`config.mk`:
```
export PLATFORM = ihp-sg13g2
export DESIGN_NAME = layer1_scheduler
export DESIGN_NICKNAME = d
export VERILOG_FILES = /design/src/rtl/layer1_scheduler.sv
export SDC_FILE = /design/constraint.sdc
export NUM_CORES = 1
export LEC_CHECK = 0
export BUFFER_PORTS_ARGS = -buffer_cell sg13g2_buf_1
export CAP_MARGIN = 20
export CORE_UTILIZATION = 50
export DETAILED_ROUTE_END_ITERATION = 8
export GPL_ROUTABILITY_DRIVEN = 0
export PLACE_DENSITY = 0.69
export SYNTH_ARGS = -nofsm -noshare
export SYNTH_HDL_FRONTEND = slang
export SYNTH_SLANG_ARGS = --single-unit
```
`constraint.sdc`:
```
create_clock -name clk -period 3.39 [get_ports clk]
set_clock_uncertainty 0.2 [all_clocks]
set_input_delay 0.678 -clock clk [delete_from_list [all_inputs] [get_ports clk]]
set_output_delay 0.678 -clock clk [all_outputs]
set_load 0.005 [all_outputs]
```
`src/rtl/layer1_scheduler.sv`:
```
// ---------------------------------------------------------------------------
// layer1_scheduler
//   Evaluates one layer of LUT neurons by sharing a single 2^FANIN:1 table
//   lookup across all neurons, one neuron per clock.
//   An input vector is accepted in IDLE and latched into a holding register.
//   EVAL then walks cnt over the neurons and fills result[]. DONE presents
//   result until the consumer takes it.
//
// Ports
//   clk, rst      rising-edge clock, synchronous active-high reset
//   in_valid/in_ready/in_data     input vector handshake (M0)
//   out_valid/out_ready/out_data  result vector handshake (M1, bit n = neuron n)
//   cfg_we/cfg_addr/cfg_data      truth-table write; bit k = output for index k
//   busy          high while in EVAL or DONE
// ---------------------------------------------------------------------------

// Fixed fan-in wiring for one neuron: gathers its six inputs, MSB first.
module layer1_fanin #(
   parameter int IN_W      = 25,
   parameter int FANIN     = 6,
   parameter int NEURON_ID = 0
) (
   input  logic [IN_W-1:0]  m0,
   output logic [FANIN-1:0] idx
);
   // Only some M0 bits feed each neuron; fold the whole vector here so the
   // remaining bits are not reported as dangling.
   logic unused_m0;
   assign unused_m0 = ^m0;

   always_comb begin
      idx = '0;
      case (NEURON_ID)
         0: idx = FANIN'({m0[16], m0[13], m0[12], m0[5], m0[3], m0[1]});
         1: idx = FANIN'({m0[24], m0[17], m0[15], m0[13], m0[6], m0[2]});
         2: idx = FANIN'({m0[24], m0[21], m0[20], m0[7], m0[6], m0[4]});
         3: idx = FANIN'({m0[19], m0[15], m0[14], m0[13], m0[12], m0[6]});
         4: idx = FANIN'({m0[21], m0[13], m0[7], m0[5], m0[3], m0[2]});
         default: idx = '0;
      endcase
   end
endmodule

module layer1_scheduler #(
   parameter int NEURONS = 5,
   parameter int IN_W    = 25,
   parameter int FANIN   = 6
) (
   input  logic                    clk,
   input  logic                    rst,
   input  logic                    in_valid,
   output logic                    in_ready,
   input  logic [IN_W-1:0]         in_data,
   output logic                    out_valid,
   input  logic                    out_ready,
   output logic [NEURONS-1:0]      out_data,
   input  logic                    cfg_we,
   input  logic [2:0]              cfg_addr,
   input  logic [(1<<FANIN)-1:0]   cfg_data,
   output logic                    busy
);
   localparam int TT_W = 1 << FANIN;

   typedef enum logic [1:0] {IDLE, EVAL, DONE} state_e;

   state_e                         state_q, state_d;
   logic [2:0]                     cnt_q, cnt_d;
   logic [IN_W-1:0]                hold_q, hold_d;
   logic [NEURONS-1:0]             result_q, result_d;
   logic [NEURONS-1:0][TT_W-1:0]   tt_q, tt_d;
   logic                           in_ready_q, in_ready_d;
   logic                           out_valid_q, out_valid_d;
   logic                           busy_q, busy_d;

   // Per-neuron table indices, all computed from the held vector.
   logic [NEURONS-1:0][FANIN-1:0]  idx_all;

   for (genvar g = 0; g < NEURONS; g++) begin : g_fanin
      layer1_fanin #(
         .IN_W      (IN_W),
         .FANIN     (FANIN),
         .NEURON_ID (g)
      ) u_fanin (
         .m0  (hold_q),
         .idx (idx_all[g])
      );
   end

   // The shared lookup reads the registered table, so a write landing on
   // the same edge only affects later lookups.
   logic lut_bit;
   assign lut_bit = tt_q[cnt_q][idx_all[cnt_q]];

   always_comb begin
      state_d  = state_q;
      cnt_d    = cnt_q;
      hold_d   = hold_q;
      result_d = result_q;
      tt_d     = tt_q;

      if (cfg_we && ({1'b0, cfg_addr} < 4'(NEURONS)))
         tt_d[cfg_addr] = cfg_data;

      case (state_q)
         IDLE: begin
            if (in_valid && in_ready_q) begin
               hold_d  = in_data;
               cnt_d   = '0;
               state_d = EVAL;
            end
         end
         EVAL: begin
            result_d[cnt_q] = lut_bit;
            // cnt parks on the last neuron rather than wrapping past it.
            if (cnt_q == 3'(NEURONS-1))
               state_d = DONE;
            else
               cnt_d = cnt_q + 3'd1;
         end
         DONE: begin
            if (out_ready)
               state_d = IDLE;
         end
         default: state_d = IDLE;
      endcase

      // Status outputs are registered from the next state.
      in_ready_d  = (state_d == IDLE);
      out_valid_d = (state_d == DONE);
      busy_d      = (state_d != IDLE);
   end

   always_ff @(posedge clk) begin
      if (rst) begin
         state_q     <= IDLE;
         cnt_q       <= '0;
         hold_q      <= '0;
         result_q    <= '0;
         tt_q        <= '0;
         in_ready_q  <= 1'b0;
         out_valid_q <= 1'b0;
         busy_q      <= 1'b0;
      end else begin
         state_q     <= state_d;
         cnt_q       <= cnt_d;
         hold_q      <= hold_d;
         result_q    <= result_d;
         tt_q        <= tt_d;
         in_ready_q  <= in_ready_d;
         out_valid_q <= out_valid_d;
         busy_q      <= busy_d;
      end
   end

   assign in_ready  = in_ready_q;
   assign out_valid = out_valid_q;
   assign out_data  = result_q;
   assign busy      = busy_q;
endmodule

```
=== After elaboration in Yosys (flattened, before gate mapping) ===
Cells that the tools add are included.

* Logic and storage cells: 54
* Register bits: 358
* Bits of input ports: 97

* Muxes and demuxes: 19
* $lt $le $gt $ge: 6
* Eq/ne operators: 6
* Reductions and logical operators: 10
* Add/sub/neg operators: 1

{| class="wikitable"
|+ Operators with widths
! kind !! count
|-
| 320-bit bitwise mux || 1
|-
| 64-bit binary-select mux with 3-bit select || 1
|-
| 64-bit demux with 3-bit select || 1
|-
| 64-bit 2-to-1 mux || 2
|-
| 6-bit binary-select mux with 3-bit select || 1
|-
| 3-bit by 4-bit less-than comparator with 1-bit output (second input constant) || 2
|-
| 6-bit by 7-bit less-than comparator with 1-bit output (second input constant) || 1
|-
| 1-bit binary-select mux with 6-bit select || 1
|-
| 3-bit by 1-bit >= comparator with 1-bit output (second input constant) || 2
|-
| 2-bit 2-to-1 mux || 3
|-
| 3-bit 2-to-1 mux || 2
|-
| 6-bit 2-to-1 mux || 1
|-
| 2-bit one-hot mux with 3 select lines || 1
|-
| 3-bit one-hot mux with 2 select lines || 1
|-
| 5-bit bitwise mux || 1
|-
| 2-bit == test (second input constant) || 2
|-
| 1-bit logical AND || 4
|-
| 2-bit logical NOT || 2
|-
| 2-bit inequality test (second input constant) || 2
|-
| 2-bit nonzero test || 2
|-
| 3-bit by 1-bit adder with 3-bit output (second input constant) || 1
|-
| 1-bit demux with 3-bit select || 1
|-
| 3-bit == test (second input constant) || 1
|-
| 3-bit less-than comparator (second input constant) || 1
|-
| other kinds (4) || 5
|}

=== Logic depth before layout (Yosys ltp) ===
Gate-level depths: netlist of the first run.

* Depth in word-level cells: 5
* Mapped depth: 15
* Depth with buffers taken out: 9

=== Hierarchy ===
Synthesis of the first run repeated with hierarchy kept, for this count alone.

* Cells, all modules: 2148
* Area, all modules: 34223.3 um2

{| class="wikitable"
|+ By module, submodules not included
! module !! cells an instance !! instances !! sequential area each (um2) !! area each (um2)
|-
| layer1_scheduler || 2118 || 1 || 17489.0 || 34005.5
|-
| layer1_fanin || 6 || 5 || 0.0 || 43.5
|}

=== Worst setup path before layout of the first run ===
Ideal clock, no wire load.

* Kind: register to register
* Start point: reg cnt_q[0]
* End point: reg result_q[3], in the netlist out_data[3]
* Required time: 3.072 ns
* Arrival time: 1.703 ns
* Stages on the path, launching flop included: 15
* Library setup time: 0.118 ns
* Period minus slack after synthesis: 2.021 ns
* Setup slack: 1.369 ns
* Path through: dfrbpq_1 > buf_16 > mux2_1 > a22oi_1 > buf_4 > nand2_2 > buf_8 > buf_16 > mux4_1 > nor2_1 > or4_1 > a221oi_1 > nor2b_2 > buf_8 > mux2_1

* Longest elaborated chain between the ends: 5
* Elaborated cells on any way between the ends: 12

{| class="wikitable"
|+ Ends and longest elaborated chain
! element !! line !! RTL
|-
| start: declaration || 67 || <nowiki>logic [2:0] cnt_q, cnt_d;</nowiki>
|-
| start signal: assignment || 145 || <nowiki>cnt_q <= cnt_d;</nowiki>
|-
| 64-bit binary-select mux with 3-bit select (tied with other cells) || 92 || <nowiki>assign lut_bit = tt_q[cnt_q][idx_all[cnt_q]];</nowiki>
|-
| 64-bit 2-to-1 mux (not written as such) (tied with other cells) || 92 ||
|-
| 1-bit binary-select mux with 6-bit select or 1-bit 2-to-1 mux (tied branches) || 92, 113 ||
|-
| 1-bit 2-to-1 mux (not written as such) or 1-bit demux with 3-bit select (tied branches) || 92, 113 ||
|-
| 5-bit bitwise mux (*) || 113 || <nowiki>result_d[cnt_q] = lut_bit;</nowiki>
|-
| end signal: assignment || 147 || <nowiki>result_q <= result_d;</nowiki>
|-
| end: declaration || 69 || <nowiki>logic [NEURONS-1:0] result_q, result_d;</nowiki>
|}

Mark *: on every way between the ends. The rest lies on a longest branch, timed or not. The select of a mux whose other input is x is not followed.
A chain may end at the register's enable or synchronous reset.

=== Worst setup path in the final report of the first run ===
* Start point: reg cnt_q[0]
* End point: reg result_q[4], in the netlist out_data[4]

The elaborated chain is that of the path after synthesis.

==> key figures, run 1 <==
Floorplanning
  • DIE AREA: ~87000 sq um
  • Row Count: a little under 70
  • Tap cells: 0
  • Die H: 295 um
  • I/O pin cnt: 105
  • Initial Util: 50.6%
  • Core box area: between 60000 and 70000 sq um
  • Die span in x: 295 um

Logic synthesis
  • Seq cells post-synth: 349
  • Post-Syn Instances: 2100
  • Netlist Area Pre-Place: 33700 sq um
  • Register area share after synthesis: 50.7%
  • Avg Inst Size Synth: ~16 sq um
  • Distinct cells, synth: 35
  • Yosys warns: 1
  • Dominant synthesized flop cell: dfrbpq_1

Critical path
  • Reg2Reg Depth: 13
  • Top fanout value on the critical path: 8
  • Startpoint Class: flop
  • Crit path capture type: flop
  • Reg2reg end: out_data[4]
  • FF-to-FF Start: cnt_q[0]
  • R2r setup slk: 0.58 ns
  • Setup CP Type: reg -> reg
  • Req. time, crit path: ~3.4 ns
  • Crit. Startpoint: cnt_q[0]
  • WP data arrival: about 2.8 ns

Global route
  • Grt ovf: 0
  • Overall routing resource usage: 10.9%
  • Vias in the first global route: 15800
  • Largest net degree at the start of global routing: 9
  • Initial antenna violation count: 0
  • First-pass GRT wire length: 112000 um

Route
  • Drc violations: 0
  • Final WL: 72400 um
  • DR vias/cell: 5.97
  • First DRT Iteration DRCs: a little under 800
  • ANT nets after route: 0
  • Drt wl/cell: between 20 and 30 um
  • Via count: roughly 15000
  • DR pass1 iterations: 5

Power and ir drop
  • Power Dens Cells: about 250 nW/um^2
  • Leakage: 1910 nW
  • VDD IR-drop max: around 0.013 V

Finish
  • Area Overhead vs Synth: 14.8%
  • Ant. Diodes: 0
  • Cell Count, Final, Fillers Out: approximately 2600
  • Share of cells above drive strength 1: 3.09%
  • Nets: 2684
  • Filler instances: 3585

CTS
  • H-tree levels: 3
  • Post-CTS setup buffers: 0
  • Latest clock arrival within the worst-skew pair: roughly 0.33 ns
  • Hold buffer count at CTS: 0
  • Longest Clk Path Bufs: 3
  • Clock Sinks: 349
  • Root Driver: buf_8
  • CTS tree: done
  • Post-cts resize count: 0
  • Num CTS Buffers: 53
  • Clk pin slew, worst setup/hold paths: 0.03 ns

Placement
  • I/O Buffers: 96
  • Post-Place Cells: 2532
  • Hpwl dp: 55300 um

Timing
  • Max-slew headroom: 75.3%
  • Final period util: 83.0%
  • Slew Limit Fails: 0
  • Tmin final: approximately 2.8 ns
  • Hold Vio Cnt, Final: 0
  • Unrepaired setup endpoints after global routing: false
  • Max-fanout violation count: 0
  • Setup TNS: 0 ns
  • Setup violators final: 0
  • Max Clock Freq: 355 MHz
  • Worst Tran Pin Value: approximately 0.62 ns

Worst hold path
  • Hold endpoint: tt_q[162]
  • Hold Crit Start: tt_q[162]
  • Hold crit path type: reg -> reg
  • Hold path depth: 2

Run
  • Max cap viols: 0

Status
  • Outcome: complete, no violations
==> layout by cell type, fill, tap and decap left out, drive strengths merged, types with 5 or more instances in the layout <==
| cell | netlist | layout |
|---|---|---|
| dfrbpq | 349 | 349 |
| a22oi | 61 | 61 |
| nor2 | 18 | 18 |
| and3 | 6 | 6 |
| a221oi | 26 | 26 |
| and2 | 22 | 22 |
| nand3 | 16 | 16 |
| nand2b | 13 | 13 |
| nand4 | 5 | 5 |
| mux2 | 129 | 129 |
| nand2 | 722 | 722 |
| o21ai | 27 | 27 |
| buf | 255 | 397 |
| mux4 | 14 | 14 |
| nor2b | 32 | 32 |
| inv | 6 | 6 |
| tiehi | 1 | 349 |
| a21o | 7 | 7 |
| a21oi | 373 | 373 |
==> synthesized netlist by cell type (4+ instances only) <==
cell | count | share of area, %
mux2_1 | 129 | 6.9
o21ai_1 | 27 | 0.73
and2_1 | 22 | 0.59
buf_16 | 5 | 0.67
dfrbpq_1 | 349 | 51
nand2_1 | 719 | 15
a21oi_1 | 373 | 10
inv_1 | 4 | 0.065
nand4_1 | 5 | 0.16
buf_1 | 192 | 4.1
a22oi_1 | 61 | 2.0
nor2_1 | 17 | 0.37
buf_4 | 19 | 0.82
nand2b_1 | 13 | 0.35
and4_1 | 4 | 0.17
and3_1 | 6 | 0.23
mux4_1 | 14 | 1.6
nor2b_1 | 29 | 0.78
buf_2 | 25 | 0.67
a221oi_1 | 26 | 1.1
buf_8 | 14 | 0.98
a21o_1 | 7 | 0.26
nand3_1 | 16 | 0.43
==> how the worst max path moves through the flow <==
stage	end	cells after the start
6_report	out_data[4]	13
3_3_place_gp	out_data[4]	12
2_1_floorplan	out_data[3]	14
3_5_place_dp	out_data[4]	12
5_1_grt	out_data[4]	13
4_1_cts	out_data[4]	13
==> layout make-up <==
class	count	area, sq um	area share [%]
Clock buffer	58	2410	6.23
Timing Repair Buffer	339	2490	6.45
Tie cell	349	2530	6.54
Multi-Input combinational cell	1489	14100	36.5
Inverter	6	36.3	0.0938
Sequential cell	349	17100	44.2
==> critical path: stages (launching register included) <==
cell,delay [ns]
dfrbpq_1,0.25
buf_1,0.18
buf_1,0.16
mux2_1,0.25
nand2_2,0.11
buf_1,0.19
buf_1,0.21
a221oi_1,0.12
o21ai_1,0.14
a21oi_1,0.09
or4_1,0.27
a221oi_1,0.15
nor2b_2,0.22
mux2_1,0.14
==> routing by layer <==
layer   vias up  track usage [%]  routed length, um
Metal5        -                0                 35
Metal1     7912                -                  -
Metal3      301             18.1              33700
Metal2     7238             26.3              36700
Metal4        4           0.0394               1980
==> sequential cells by signal, indices dropped and copies added (netlist names) <==
name,flops
tt_q,320
hold_q,17
out_data,5
cnt_q,3
state_q,2
busy,1
in_ready,1
==> through the flow <==
step	worst slack, ns	util [%]	cell area, sq um	power (mW)	hold slack, ns
finish	0.575	58.1	38700	9.71	0.0925
global route	0.399	58.1	38700	9.93	0.103
CTS	0.589	58.1	38700	9.71	0.0947
detailed placement	0.602	54.5	36300	6.26	0.0875
global placement	0.636	54.5	36300	6.24	0.0838
floorplan	1.37	-	36300	6.13	0.0757
==> kinds of logic after synthesis <==
family / after synthesis / synth area share [%]
AOI/OAI and AO/OA: 494 / 14.1
muxes: 143 / 8.52
and+or+nand+nor: 851 / 19.2
other: 1 / 0.0215
xor gates and xnor gates: 1 / 0.0430
DFF: 349 / 50.7
buffers and inverters: 261 / 7.38
==> power breakdown <==
part           switching, mW  internal [mW]  total, mW
sequential            0.0331           5.69       5.73
combinational          0.327          0.168      0.495
clock                   1.22           2.26       3.48
Note: power is estimated with default switching activity, not from simulation.
==> run 2, diff against run 1 <==
--- a/config.mk
+++ b/config.mk
@@ -5,12 +5,13 @@
 export SDC_FILE = /design/constraint.sdc
 export NUM_CORES = 1
 export LEC_CHECK = 0
+export ABC_AREA = 1
 export BUFFER_PORTS_ARGS = -buffer_cell sg13g2_buf_1
 export CAP_MARGIN = 20
 export CORE_UTILIZATION = 50
 export DETAILED_ROUTE_END_ITERATION = 8
 export GPL_ROUTABILITY_DRIVEN = 0
-export PLACE_DENSITY = 0.69
+export PLACE_DENSITY = 0.72
 export SYNTH_ARGS = -nofsm -noshare
 export SYNTH_HDL_FRONTEND = slang
 export SYNTH_SLANG_ARGS = --single-unit
==> constraint.sdc (replaced) <==
create_clock -name clk -period 2.5 [get_ports clk]
set_clock_uncertainty 0.2 [all_clocks]
set_input_delay 0.5 -clock clk [delete_from_list [all_inputs] [get_ports clk]]
set_output_delay 0.5 -clock clk [all_outputs]
set_load 0.005 [all_outputs]
==> key figures, run 2 <==
Status
  • Outcome: complete, no violations

CTS
  • Hold buffer count at CTS: 0
  • Clock Sinks: about 350
  • H-tree levels: 3
  • Latest clock arrival within the worst-skew pair: 0.34 ns
  • Num CTS Buffers: 53
  • Longest Clk Path Bufs: 3
  • CTS tree: done
  • Root Driver: buf_8
  • Clk pin slew, worst setup/hold paths: 0.03 ns

Critical path
  • FF-to-FF Start: cnt_q[2]
  • Req. time, crit path: 2.51 ns
  • Setup CP Type: reg -> reg
  • Reg2reg end: out_data[4]
  • Crit path capture type: flop
  • Top fanout value on the critical path: 8
  • Startpoint Class: flop
  • Reg2Reg Depth: 17
  • Crit-path max cell delay: 0.29 ns
  • R2r setup slk: 0.16 ns
  • WP data arrival: 2.34 ns
  • CP Cell Sequence: inv_8, nor3_2, buf_1, buf_2, buf_1, nand2_1, o21ai_1, nor2_1, nand2_2, nand3_1, nand2_1, nand2_2, nand3_1, nand3_1, nand3_1, nand2_2, a21oi_2
  • Buf+Inv Stages, Crit Path: 4
  • Most used cell, CP: nand3_1
  • Crit path max-delay family: simple AND/OR/NAND/NOR gates
  • Slowest cell on the critical path: dfrbpq_1
  • Crit. Startpoint: cnt_q[2]

Run
  • Max cap viols: 0

Logic synthesis
  • Yosys top cell area share: about half
  • Top-count cell post-synth: o21ai_1
  • Netlist Area Pre-Place: 33200 sq um
  • Dominant synthesized flop cell: dfrbpq_1
  • Avg Inst Size Synth: 14.7 sq um
  • Seq cells post-synth: 349
  • Yosys warns: 1
  • Register area share after synthesis: 51.6%
  • Post-Syn Instances: 2261
  • Synth cell count leaders: 434 x o21ai_1, 366 x a21oi_1, 349 x dfrbpq_1
  • Distinct cells, synth: 30
  • Synth top area cells: dfrbpq_1 52%, o21ai_1 12%, a21oi_1 10%, inv_1 5.7%, nand2_1 5.0%
  • Yosys top cell by area: dfrbpq_1

Route
  • Final WL: 67300 um
  • DR pass1 iterations: 4
  • Drc violations: 0
  • ANT nets after route: 0
  • First DRT Iteration DRCs: 970
  • Via count: between 15000 and 20000
  • Drt wl/cell: 24.0 um
  • DR vias/cell: 5.75

Floorplanning
  • Row Count: 67
  • Die H: 293 um
  • Initial Util: 51.0%
  • DIE AREA: 85600 sq um
  • Die span in x: 293 um
  • I/O pin cnt: 105
  • Tap cells: 0
  • Core box area: 65000 sq um

Finish
  • Filler instances: 3508
  • Max FFs per register: 320
  • Ant. Diodes: 0
  • Share of cells above drive strength 1: 5.66%
  • Most common cell after layout, fill and taps aside: o21ai_1
  • Most frequent cells in the layout: 434 x o21ai_1, 366 x a21oi_1, 349 x dfrbpq_1, 349 x tiehi, 347 x inv_1
  • Nets: 2903
  • Area Overhead vs Synth: 16.3%
  • Top reg by flops: tt_q

Worst hold path
  • Hold Crit Start: tt_q[165]
  • Hold path depth: 2
  • Hold endpoint: tt_q[165]
  • Hold crit path type: reg -> reg

Timing
  • Hold Vio Cnt, Final: 0
  • Tmin final: 2.34 ns
  • Hold slack final: around 0.085 ns
  • Worst Tran Pin Value: between 0.4 and 0.5 ns
  • Setup ws final: 0.164 ns
  • Max-slew headroom: a little over four fifths
  • Max Clock Freq: around 430 MHz
  • Final period util: 93.5%
  • Unrepaired setup endpoints after global routing: false
  • Setup TNS: 0 ns
  • Slew Limit Fails: 0
  • Setup violators final: 0
  • Max-fanout violation count: 0

Placement
  • I/O Buffers: 96
  • Hpwl dp: 52300 um
  • Pre-CTS setup slack: 0.108 ns

Global route
  • Overall routing resource usage: 10.3%
  • Vias in the first global route: 15800
  • First-pass GRT wire length: approximately 110000 um
  • Initial antenna violation count: 0
  • Largest net degree at the start of global routing: 9
  • Grt ovf: 0

Power and ir drop
  • VDD IR-drop max: 0.0102 V
  • Total power draw: 13.7 mW
  • Power Dens Cells: 354 nW/um^2
  • Leakage: 1850 nW
[run 2: cell count changes after synthesis, sizes merged, moves of 14 or more]
cell	delta
nand2	-465
o21ai	+407
inv	+348
mux2	-129
nand3	+111
nor2	+47
a22oi	-36
nor2b	-29
a221oi	-26
and2	-15
mux4	-14
[run 2: where the power goes]
part | switching, mW | total [mW] | internal, mW
logic | 0.749 | 1.08 | 0.334
clock network | 1.64 | 4.71 | 3.07
registers | 0.0528 | 7.88 | 7.83
total | 2.44 | 13.7 | 11.2
[run 2: worst max path at each step]
| stage | endpoint | slack, ns | cells after the start |
|---|---|---|---|
| floorplan | out_data[0] | 0.76 | 20 |
| global placement | out_data[1] | 0.16 | 15 |
| detailed placement | out_data[4] | 0.11 | 15 |
| CTS | out_data[3] | 0.1 | 15 |
| global route | out_data[4] | 0.005 | 15 |
| finish | out_data[4] | 0.16 | 17 |
[run 2: kinds of logic (layout without fill, tap and decap cells)]
kind of cell | after synthesis | after routing | synth area share (%)
compound gates | 837 | 837 | 23.2
buf+inv | 599 | 799 | 13.5
simple gates | 475 | 475 | 11.7
flops | 349 | 349 | 51.6
other cells | 1 | 349 | 0.0219
[run 2: metal layers]
| metal | share of wire (%) | wire length (um) | vias to the layer above | track usage [%] |
|---|---|---|---|---|
| Metal1 | - | - | 8365 | - |
| Metal2 | 53 | 35600 | 7262 | 26.5 |
| Metal3 | 42 | 28200 | 521 | 15.5 |
| Metal4 | 5.1 | 3460 | 5 | 0.210 |
| Metal5 | 0.061 | 41 | - | 0 |
[run 2: per-stage QoR]
stage                     instance area, sq um  utilization [%]  cells
after detailed placement                 36100             55.5   2745
final                                    38600             59.3   2809
after global placement                   36100             55.5   2745
after CTS                                38500             59.2   2803
after floorplan                          35700                -   2609
after global routing                     38600             59.3   2809
[run 2: timing repair]
action / in CTS / in global routing
setup buffers: 0 / 6
resized for setup: 0 / 5
setup endpoints to repair: 0 / 5
[run 2: worst register-to-register path: stages, from the launching register on]
cell	delay, ns
dfrbpq_1	0.29
inv_8	0.05
nor3_2	0.17
buf_1	0.17
buf_2	0.16
buf_1	0.20
nand2_1	0.09
o21ai_1	0.05
nor2_1	0.07
nand2_2	0.04
nand3_1	0.09
nand2_1	0.07
nand2_2	0.04
nand3_1	0.04
nand3_1	0.15
nand3_1	0.09
nand2_2	0.17
a21oi_2	0.09
[run 2: final cells by class]
| class | instances | area, sq um | share of cell area (%) |
|---|---|---|---|
| flip-flops and latches | 349 | 17100 | 44.3 |
| tie cells | 349 | 2530 | 6.57 |
| multi-input cells | 1312 | 11600 | 30.0 |
| repair buffers | 387 | 2990 | 7.75 |
| clock buffers | 58 | 2410 | 6.26 |
| inverters | 354 | 1960 | 5.08 |
==> run 3, diff against run 2 <==
--- a/config.mk
+++ b/config.mk
@@ -8,6 +8,7 @@
 export ABC_AREA = 1
 export BUFFER_PORTS_ARGS = -buffer_cell sg13g2_buf_1
 export CAP_MARGIN = 20
+export CORE_MARGIN = 20
 export CORE_UTILIZATION = 50
 export DETAILED_ROUTE_END_ITERATION = 8
 export GPL_ROUTABILITY_DRIVEN = 0
==> constraint.sdc (replaced) <==
create_clock -name clk -period 2.5 [get_ports clk]
set_clock_uncertainty 0.2 [all_clocks]
set_input_delay 0.5 -clock clk [delete_from_list [all_inputs] [get_ports clk]]
set_output_delay 0.5 -clock clk [all_outputs]
set_load 0.02 [all_outputs]
==> key figures, run 3 (same netlist as run 2, synthesis figures left out) <==
Status
  • Outcome: complete, no violations

Worst hold path
  • Hold crit path type: reg -> reg
  • Hold path depth: 2

Timing
  • Slew Limit Fails: 0
  • Setup ws final: 0.190 ns
  • Unrepaired setup endpoints after global routing: false
  • Max Clock Freq: 433 MHz
  • Final period util: 92.4%
  • Setup TNS: 0 ns
  • Tmin final: 2.31 ns
  • Max-slew headroom: between 80 and 90%
  • Hold Vio Cnt, Final: 0
  • Setup violators final: 0
  • Worst Tran Pin Value: 0.500 ns
  • Max-fanout violation count: 0

Floorplanning
  • Initial Util: 50.9%
  • I/O pin cnt: 105
  • Tap cells: 0
  • Row Count: 67
  • DIE AREA: 88500 sq um
  • Die span in x: 298 um
  • Die H: 298 um
  • Core box area: 65200 sq um

Route
  • Via count: 16100
  • Final WL: 67800 um
  • ANT nets after route: 0
  • Drt wl/cell: 24.1 um
  • First DRT Iteration DRCs: 1006
  • DR vias/cell: 5.74
  • Drc violations: 0
  • DR pass1 iterations: 4

Power and ir drop
  • Flop pwr share: 57.5%
  • Power Dens Cells: between 300 and 400 nW/um^2
  • NetSw: 2.47 mW
  • Sw frac: 18.0%
  • Logic pwr share: 8.0%
  • Leakage: 1850 nW
  • Total power draw: 13.7 mW
  • Int Power: between 10 and 15 mW
  • Clock share of power: 34.5%
  • VDD IR-drop max: 0.0110 V

Placement
  • Hpwl dp: 52500 um
  • Pre-CTS setup slack: 0.160 ns
  • Post-Place Cells: 2751
  • I/O Buffers: 96

CTS
  • Latest clock arrival within the worst-skew pair: ~0.34 ns
  • Root Driver: buf_8
  • Clk pin slew, worst setup/hold paths: 0.03 ns
  • CTS tree: done
  • Longest Clk Path Bufs: 3
  • Num CTS Buffers: 53
  • Clock Sinks: 349
  • Post-CTS setup buffers: 0
  • H-tree levels: 3

Critical path
  • Startpoint Class: flop
  • Crit path capture type: flop
  • Setup CP Type: reg -> reg
  • Reg2Reg Depth: 16
  • Req. time, crit path: 2.50 ns
  • WP data arrival: 2.31 ns
  • Top fanout value on the critical path: 8

Finish
  • Max FFs per register: 320
  • Top reg by flops: tt_q
  • Area Overhead vs Synth: 16.3%
  • Post-layout util: 59.2%
  • Nets: 2903
  • Most frequent cells in the layout: 434 x o21ai_1, 366 x a21oi_1, 349 x dfrbpq_1, 349 x tiehi, 347 x inv_1
  • Cell Count, Final, Fillers Out: 2809
  • Most common cell after layout, fill and taps aside: o21ai_1
  • Ant. Diodes: 0
  • Filler instances: 3545
  • Share of cells above drive strength 1: 5.55%

Run
  • Max cap viols: 0

Global route
  • Initial antenna violation count: 0
  • Overall routing resource usage: 9.91%
  • First-pass GRT wire length: 106000 um
  • Vias in the first global route: about 16000
  • Grt ovf: 0
  • Largest net degree at the start of global routing: 9
-- run 3: per-layer routing --
metal   routed length, um  vias up  global-route usage [%]
Metal1                  -     8362                       -
Metal2              36300     7303                    25.5
Metal3              28600      443                    15.1
Metal4               2820        3                   0.111
Metal5                 30        -                       0
-- run 3: through the flow --
step                      hold WS (ns)  area, sq um
final                           0.0859        38600
after global routing            0.0945        38600
after CTS                       0.0863        38500
after detailed placement        0.0785        36100
after global placement          0.0752        36100
after floorplan                 0.0660        35700
-- run 3: area by class of cell --
cell class              instances  area, sq um  area share (%)
multi-input cells            1312        11600            30.0
tie cells                     349         2530            6.57
flip-flops and latches        349        17100            44.3
repair buffers                387         2970            7.70
clock buffers                  58         2410            6.26
inverters                     354         1960            5.08
-- run 3: final timing paths --
kind	from	end	slack, ns
hold / removal	tt_q[233]	tt_q[233]	0.09
setup / recovery	cnt_q[2]	out_data[1]	0.19
hold reg to reg	tt_q[233]	tt_q[233]	0.09
setup reg to reg	cnt_q[2]	out_data[1]	0.19
-- run 3: timing repair --
action,4_1_cts,5_1_grt
gates resized for setup,0,1
hold buffers,0,0
endpoints found under the setup margin,0,5
-- run 3: critical path, cell delays in order, from the launching register on --
cell	delay, ns
dfrbpq_1	0.28
inv_8	0.05
nor3_2	0.19
buf_2	0.21
buf_1	0.24
nand2_1	0.12
o21ai_1	0.06
nor2_1	0.10
nand2_2	0.05
nand3_1	0.09
nand3_1	0.06
nand3_1	0.12
nand2_2	0.05
nand2_1	0.05
nand3_1	0.05
nand2_2	0.18
a21oi_2	0.09
-- run 3: power by group through the flow --
stage | Sequential [mW] | Clock (mW) | Combinational, mW
4_1_cts | 7.88 | 4.76 | 1.08
3_5_place_dp | 7.94 | 0 | 1.07
3_3_place_gp | 7.94 | 0 | 1.05
5_1_grt | 7.89 | 4.95 | 1.23
2_1_floorplan | 7.92 | 0 | 0.823
6_report | 7.88 | 4.72 | 1.09
